$ cat config.mk
export PLATFORM = ihp-sg13g2
export DESIGN_NAME = text_stream_writer_flat
export DESIGN_NICKNAME = d
export VERILOG_FILES = /design/src/rtl/text_pkg.sv /design/src/rtl/text_stream_writer_if.sv /design/src/rtl/ascii_to_letter.sv /design/src/rtl/text_stream_writer.sv /design/src/flat_wrapper.sv
export SDC_FILE = /design/constraint.sdc
export NUM_CORES = 1
export LEC_CHECK = 0
export BUFFER_PORTS_ARGS = -buffer_cell sg13g2_buf_2
export CORE_MARGIN = 24
export CORE_UTILIZATION = 60
export CTS_CLUSTER_SIZE = 8
export DETAILED_ROUTE_END_ITERATION = 10
export GPL_ROUTABILITY_DRIVEN = 0
export PLACE_DENSITY = 0.83
export SETUP_SLACK_MARGIN = 0.3
export SLEW_MARGIN = 20
export SYNTH_ARGS = -nofsm -noshare
export SYNTH_HDL_FRONTEND = slang
export SYNTH_HIERARCHICAL = 1
export SYNTH_SLANG_ARGS = --single-unit
$ cat constraint.sdc
create_clock -name clk_in -period 3.35 [get_ports clk_in]
set_clock_uncertainty 0.05 [all_clocks]
set_input_delay 0.5025 -clock clk_in [delete_from_list [all_inputs] [get_ports clk_in]]
set_output_delay 0.5025 -clock clk_in [all_outputs]
set_load 0.005 [all_outputs]
$ cat src/rtl/text_pkg.sv
// Shared constants and writer state encoding for the character-cell text display.
package text_pkg;

  localparam logic [4:0] BLANK_CODE = 5'd26;

  localparam int TEXT_COLS  = 32;
  localparam int TEXT_ROWS  = 16;
  localparam int TEXT_CELLS = TEXT_COLS * TEXT_ROWS;

  localparam logic [7:0] ASCII_NL = 8'h0A;
  localparam logic [7:0] ASCII_FF = 8'h0C;

  typedef enum logic [1:0] {
    IDLE  = 2'd0,
    PAD   = 2'd1,
    CLEAR = 2'd2
  } writer_state_t;

endpackage

$ cat src/rtl/text_stream_writer_if.sv
// Byte stream in, display write port and status out; master is upstream, slave is the writer.
interface text_stream_writer_if;

  logic       ascii_valid_in;
  logic [7:0] ascii_in;
  logic       ascii_ready_out;
  logic       data_valid_out;
  logic [4:0] data_out;
  logic [8:0] cursor_out;
  logic       busy_out;
  logic       drop_out;

  modport master (
    output ascii_valid_in, ascii_in,
    input  ascii_ready_out, data_valid_out, data_out, cursor_out, busy_out, drop_out
  );

  modport slave (
    input  ascii_valid_in, ascii_in,
    output ascii_ready_out, data_valid_out, data_out, cursor_out, busy_out, drop_out
  );

endinterface

$ cat src/rtl/ascii_to_letter.sv
// Combinational ASCII classifier: letters (either case) to 0-25, space to blank, flags NL/FF.
module ascii_to_letter
  import text_pkg::*;
(
  input  logic [7:0] ascii,
  output logic [4:0] code,
  output logic       is_print,
  output logic       is_nl,
  output logic       is_ff
);

  always_comb begin
    code     = BLANK_CODE;
    is_print = 1'b0;
    if (ascii >= 8'h41 && ascii <= 8'h5A) begin
      code     = 5'(ascii - 8'h41);
      is_print = 1'b1;
    end else if (ascii >= 8'h61 && ascii <= 8'h7A) begin
      code     = 5'(ascii - 8'h61);
      is_print = 1'b1;
    end else if (ascii == 8'h20) begin
      is_print = 1'b1;
    end
  end

  assign is_nl = (ascii == ASCII_NL);
  assign is_ff = (ascii == ASCII_FF);

endmodule

$ cat src/rtl/text_stream_writer.sv
// Byte stream to display cells, one cell/cycle, outputs registered; ready only in IDLE.
// TEXT_NEWLINE_PAD_EN builds the newline-to-end-of-row padding; otherwise newline is dropped.
module text_stream_writer
  import text_pkg::*;
#(
  parameter int COLS  = TEXT_COLS,
  parameter int CELLS = TEXT_CELLS
) (
  input  logic          clk_in,
  input  logic          rst_n_in,
  text_stream_writer_if.slave bus
);

  writer_state_t state_q, state_d;
  logic [10:0]   rem_q, rem_d;
  logic          vld_q, vld_d;
  logic [4:0]    dat_q, dat_d;
  logic [8:0]    cur_q, cur_d;
  logic          drop_q, drop_d;

  logic [4:0]    code;
  logic          is_print;
  logic          is_nl;
  logic          is_ff;

  logic [8:0]    cur_inc;
  logic [10:0]   clr_len;

  ascii_to_letter u_map (
    .ascii    (bus.ascii_in),
    .code     (code),
    .is_print (is_print),
    .is_nl    (is_nl),
    .is_ff    (is_ff)
  );

  // Cursor wraps exactly like the display's own write counter.
  assign cur_inc = 9'((int'(cur_q) + 1) % CELLS);
  assign clr_len = 11'(CELLS + ((CELLS - int'(cur_q)) % CELLS));

`ifdef TEXT_NEWLINE_PAD_EN
  logic [10:0] pad_len;
  assign pad_len = 11'(COLS - (int'(cur_q) % COLS));
`endif

  always_ff @(posedge clk_in or negedge rst_n_in) begin
    if (!rst_n_in) begin
      state_q <= IDLE;
      rem_q   <= '0;
      vld_q   <= 1'b0;
      dat_q   <= BLANK_CODE;
      cur_q   <= '0;
      drop_q  <= 1'b0;
    end else begin
      state_q <= state_d;
      rem_q   <= rem_d;
      vld_q   <= vld_d;
      dat_q   <= dat_d;
      cur_q   <= cur_d;
      drop_q  <= drop_d;
    end
  end

  // rem_q counts the blanks of the run still to appear on the display, including
  // the one currently presented; the run ends in the cycle it reaches one.
  always_comb begin
    state_d = state_q;
    rem_d   = rem_q;
    vld_d   = 1'b0;
    dat_d   = dat_q;
    cur_d   = cur_q;
    drop_d  = 1'b0;
    case (state_q)
      IDLE: begin
        if (bus.ascii_valid_in) begin
          if (is_print) begin
            vld_d = 1'b1;
            dat_d = code;
            cur_d = cur_inc;
          end else if (is_ff) begin
            state_d = CLEAR;
            rem_d   = clr_len;
            vld_d   = 1'b1;
            dat_d   = BLANK_CODE;
            cur_d   = cur_inc;
          end
`ifdef TEXT_NEWLINE_PAD_EN
          else if (is_nl) begin
            state_d = PAD;
            rem_d   = pad_len;
            vld_d   = 1'b1;
            dat_d   = BLANK_CODE;
            cur_d   = cur_inc;
          end
`else
          else if (is_nl) begin
            drop_d = 1'b1;
          end
`endif
          else begin
            drop_d = 1'b1;
          end
        end
      end
`ifdef TEXT_NEWLINE_PAD_EN
      PAD, CLEAR: begin
`else
      CLEAR: begin
`endif
        if (rem_q == 11'd1) begin
          state_d = IDLE;
          rem_d   = '0;
        end else begin
          rem_d = rem_q - 11'd1;
          vld_d = 1'b1;
          dat_d = BLANK_CODE;
          cur_d = cur_inc;
        end
      end
      default: begin
        state_d = IDLE;
        rem_d   = '0;
      end
    endcase
  end

  assign bus.ascii_ready_out = (state_q == IDLE);
  assign bus.busy_out        = (state_q != IDLE);
  assign bus.data_valid_out  = vld_q;
  assign bus.data_out        = dat_q;
  assign bus.cursor_out      = cur_q;
  assign bus.drop_out        = drop_q;

endmodule

$ cat src/flat_wrapper.sv
// flat-port wrapper written by rule: the top's interface ports become plain ports
module text_stream_writer_flat import text_pkg::*;
#(
  parameter int COLS  = TEXT_COLS,
  parameter int CELLS = TEXT_CELLS
)
  (clk_in, rst_n_in, bus_ascii_valid_in, bus_ascii_in, bus_ascii_ready_out, bus_data_valid_out, bus_data_out, bus_cursor_out, bus_busy_out, bus_drop_out);
  text_stream_writer_if bus_i ();
  input  logic clk_in;
  input  logic rst_n_in;
  input wire logic [$bits(bus_i.ascii_valid_in)-1:0] bus_ascii_valid_in;
  input wire logic [$bits(bus_i.ascii_in)-1:0] bus_ascii_in;
  output wire logic [$bits(bus_i.ascii_ready_out)-1:0] bus_ascii_ready_out;
  output wire logic [$bits(bus_i.data_valid_out)-1:0] bus_data_valid_out;
  output wire logic [$bits(bus_i.data_out)-1:0] bus_data_out;
  output wire logic [$bits(bus_i.cursor_out)-1:0] bus_cursor_out;
  output wire logic [$bits(bus_i.busy_out)-1:0] bus_busy_out;
  output wire logic [$bits(bus_i.drop_out)-1:0] bus_drop_out;
  assign bus_i.ascii_valid_in = bus_ascii_valid_in;
  assign bus_i.ascii_in = bus_ascii_in;
  assign bus_ascii_ready_out = bus_i.ascii_ready_out;
  assign bus_data_valid_out = bus_i.data_valid_out;
  assign bus_data_out = bus_i.data_out;
  assign bus_cursor_out = bus_i.cursor_out;
  assign bus_busy_out = bus_i.busy_out;
  assign bus_drop_out = bus_i.drop_out;
  text_stream_writer #(.COLS(COLS), .CELLS(CELLS)) u_core (.clk_in(clk_in), .rst_n_in(rst_n_in), .bus(bus_i));
endmodule
==> results.ini <==
[outcome]
outcome = complete, no violations

[cts]
hold_buffers = 0
cts_tree = done
htree_levels = 2
clkSinkCount = 28
clkLatencyLatePin_ns = 0.19
cts_root_buf = buf_4
cts_buffer_depth = 2
cts_inserted_buffers = 5
cts_setup_buffers = 0
clkTransAtPathRegs_ns = 0.05
cts.repair.resized = 0

[timing]
worst_pin_slew_ns = 0.2345
fin_crit_sh_pct = 57.71
relSlewSlack_pct = 90.65
hold_viol = 0
rsz0062_at_grt = false
fin_tns_setup_ns = 0
drv_fanout = 0
setup_violations = 0
final.min_clock_period_ns = 1.933
fmax_ghz = 0.5172
drv_slew = 0

[worst_setup_path]
cp_top_family = simple AND/OR/NAND/NOR gates
timing.setup.critical_path_class = in -> reg
path_cells = buf_2 > nor4_2 > and4_1 > a21o_1 > or2_1 > and2_1 > mux2_1 > buf_1 > nand4_1 > xnor2_1
worstPathArrival_ns = 1.96
crit_fanout = 6
reg2reg_slack_ns = 2.01
crit_path_top_delay_cell = nor4_2
reg2reg_depth = 6
r2r_end = u_core/bus.cursor_out[8]$_DFFE_PN0P_
worstSetupEndpointType = flop
r2r_start = u_core/rem_q[1]$_DFFE_PN0P_
crit_start = bus_ascii_in[0]
worstSetupStartpointType = input port
critical_path_buf_inv_count = 2
critPathMaxStageDelay_ns = 0.23
critPathRequiredTime_ns = 3.38

[placement]
dp_hpwl_um = 4312
portBuffers = 28
dp.cells = 213

[worst_hold_path]
whs_endpoint = u_core/bus.data_out[2]$_DFFE_PN0P_
hp-class = reg -> reg
min_from = u_core/bus.data_out[2]$_DFFE_PN0P_
hold_depth = 2

[routing]
wirelength_um = 5332
antenna_left = 0
first_pass_iters = 4
via_count = 1447
drc = 0
drtIter0Drc = 146
wire_per_inst_um = 24.46
vias_per_cell = 6.638

[power]
pwr-share-seq_pct = 65.2
power_frac_comb_pct = 22.0
power.density_nw_per_um2 = 291.1
p_sw_mw = 0.2421
p_clk_share_pct = 12.9
vdd_drop_max_uv = 2850
power_mw = 0.9522
sw_frac_of_total_pct = 25.43
leakage_nw = 92.37
p_int_mw = 0.7100

[floorplan]
die_x_um = 117.9
start_util_pct = 65.56
ios = 29
taps = 0
rows = 17
die_h_um = 117.9
core_area_um2 = 4473
dieArea_um2 = 13900

[synth]
ys_warn_count = 5
syn_avg_cell_area_um2 = 16.20
netlist_instances = 181
synth_area_um2 = 2932
synth_nets = 192

[global_route]
gr-total-overflow = 0
grt_pass1_vias = 1438
grt_pass1_wl_um = 8906
gr-usage-all-layers_pct = 5.613
grt_max_degree = 9
grt_antenna_before_repair = 0

[finish]
diodes = 0
drive_gt1_share_pct = 16.97
layout.nets = 231
layout.cells.non_filler = 218
final_core_util_pct = 73.14
areaGrowthSynthToFinish_pct = 11.57
fillers = 206

[job]
max-cap-violations = 0

## power by group through the flow
stage               clock network (mW)  logic (mW)  registers (mW)
floorplan                            0       0.154           0.605
global placement                     0       0.201           0.623
detailed placement                   0       0.209           0.628
CTS                              0.127       0.210           0.621
global route                     0.139       0.234           0.630
finish                           0.122       0.209           0.621
## worst max path at each step
| stage | to | slack [ns] | cells past startpoint |
|---|---|---|---|
| detailed placement | u_core/bus.cursor_out[8]$_DFFE_PN0P_ | 1.23 | 10 |
| CTS | u_core/bus.cursor_out[8]$_DFFE_PN0P_ | 1.44 | 10 |
| global route | u_core/bus.cursor_out[8]$_DFFE_PN0P_ | 1.28 | 10 |
| global placement | u_core/bus.cursor_out[8]$_DFFE_PN0P_ | 1.35 | 10 |
| finish | u_core/bus.cursor_out[8]$_DFFE_PN0P_ | 1.42 | 10 |
| floorplan | u_core/bus.cursor_out[1]$_DFFE_PN0P_ | 1.54 | 9 |
## flip-flops by register name, indices dropped and copies added, names as in the netlist
name / count
u_core/rem_q: 11
u_core/bus.drop_out: 1
u_core/bus.data_out: 5
u_core/bus.data_valid_out: 1
u_core/bus.cursor_out: 9
u_core/state_q: 1
## through the flow
stage	worst slack, ns	instance area, um2	hold slack [ns]
after detailed placement	1.228	3199	0.2447
after global routing	1.281	3271	0.2739
final	1.417	3271	0.2556
after global placement	1.352	3199	0.2440
after CTS	1.438	3271	0.2586
after floorplan	1.537	2932	0.2343
## per-layer routing
| layer | GRT usage [%] | wire [um] | up-vias |
|---|---|---|---|
| Metal5 | 0 | 0 | - |
| Metal2 | 14.97 | 2812 | 652 |
| Metal4 | 0 | 283 | 0 |
| Metal3 | 8.276 | 2235 | 64 |
| Metal1 | - | - | 731 |
## worst register-to-register path: cells and delay by family, from the launching register on
family,cells,stage delay [ns]
AND/OR/NAND/NOR,3,0.47
buffers and inverters,1,0.14
flip-flops,1,0.25
multiplexers,1,0.23
XOR/XNOR,1,0.09
## cell type report
class                           count  area (um2)  area share [%]
Inverter                           13       70.76           2.163
Timing Repair Buffer               39       333.9           10.21
Multi-Input combinational cell    133        1422           43.48
Sequential cell                    28        1372           41.93
Clock buffer                        5       72.58           2.219
## cell usage in the layout (no fill, tap or decap), types with 3 or more instances in the layout
cell type and n:
nand4_1 6, dfrbpq_1 28, nor3_1 8, a22oi_1 3
nor2b_1 5, inv_1 13, a21oi_1 9, nand2b_1 4
nand2_1 9, a221oi_1 3, buf_4 5, nor2_1 11
xnor2_1 12, or2_1 4, nor4_2 3, o21ai_1 16
a21o_1 7, xor2_1 5, and2_1 5, buf_1 11
nand3_1 9, buf_2 28
No activity file was read; power rests on OpenSTA's default activity.
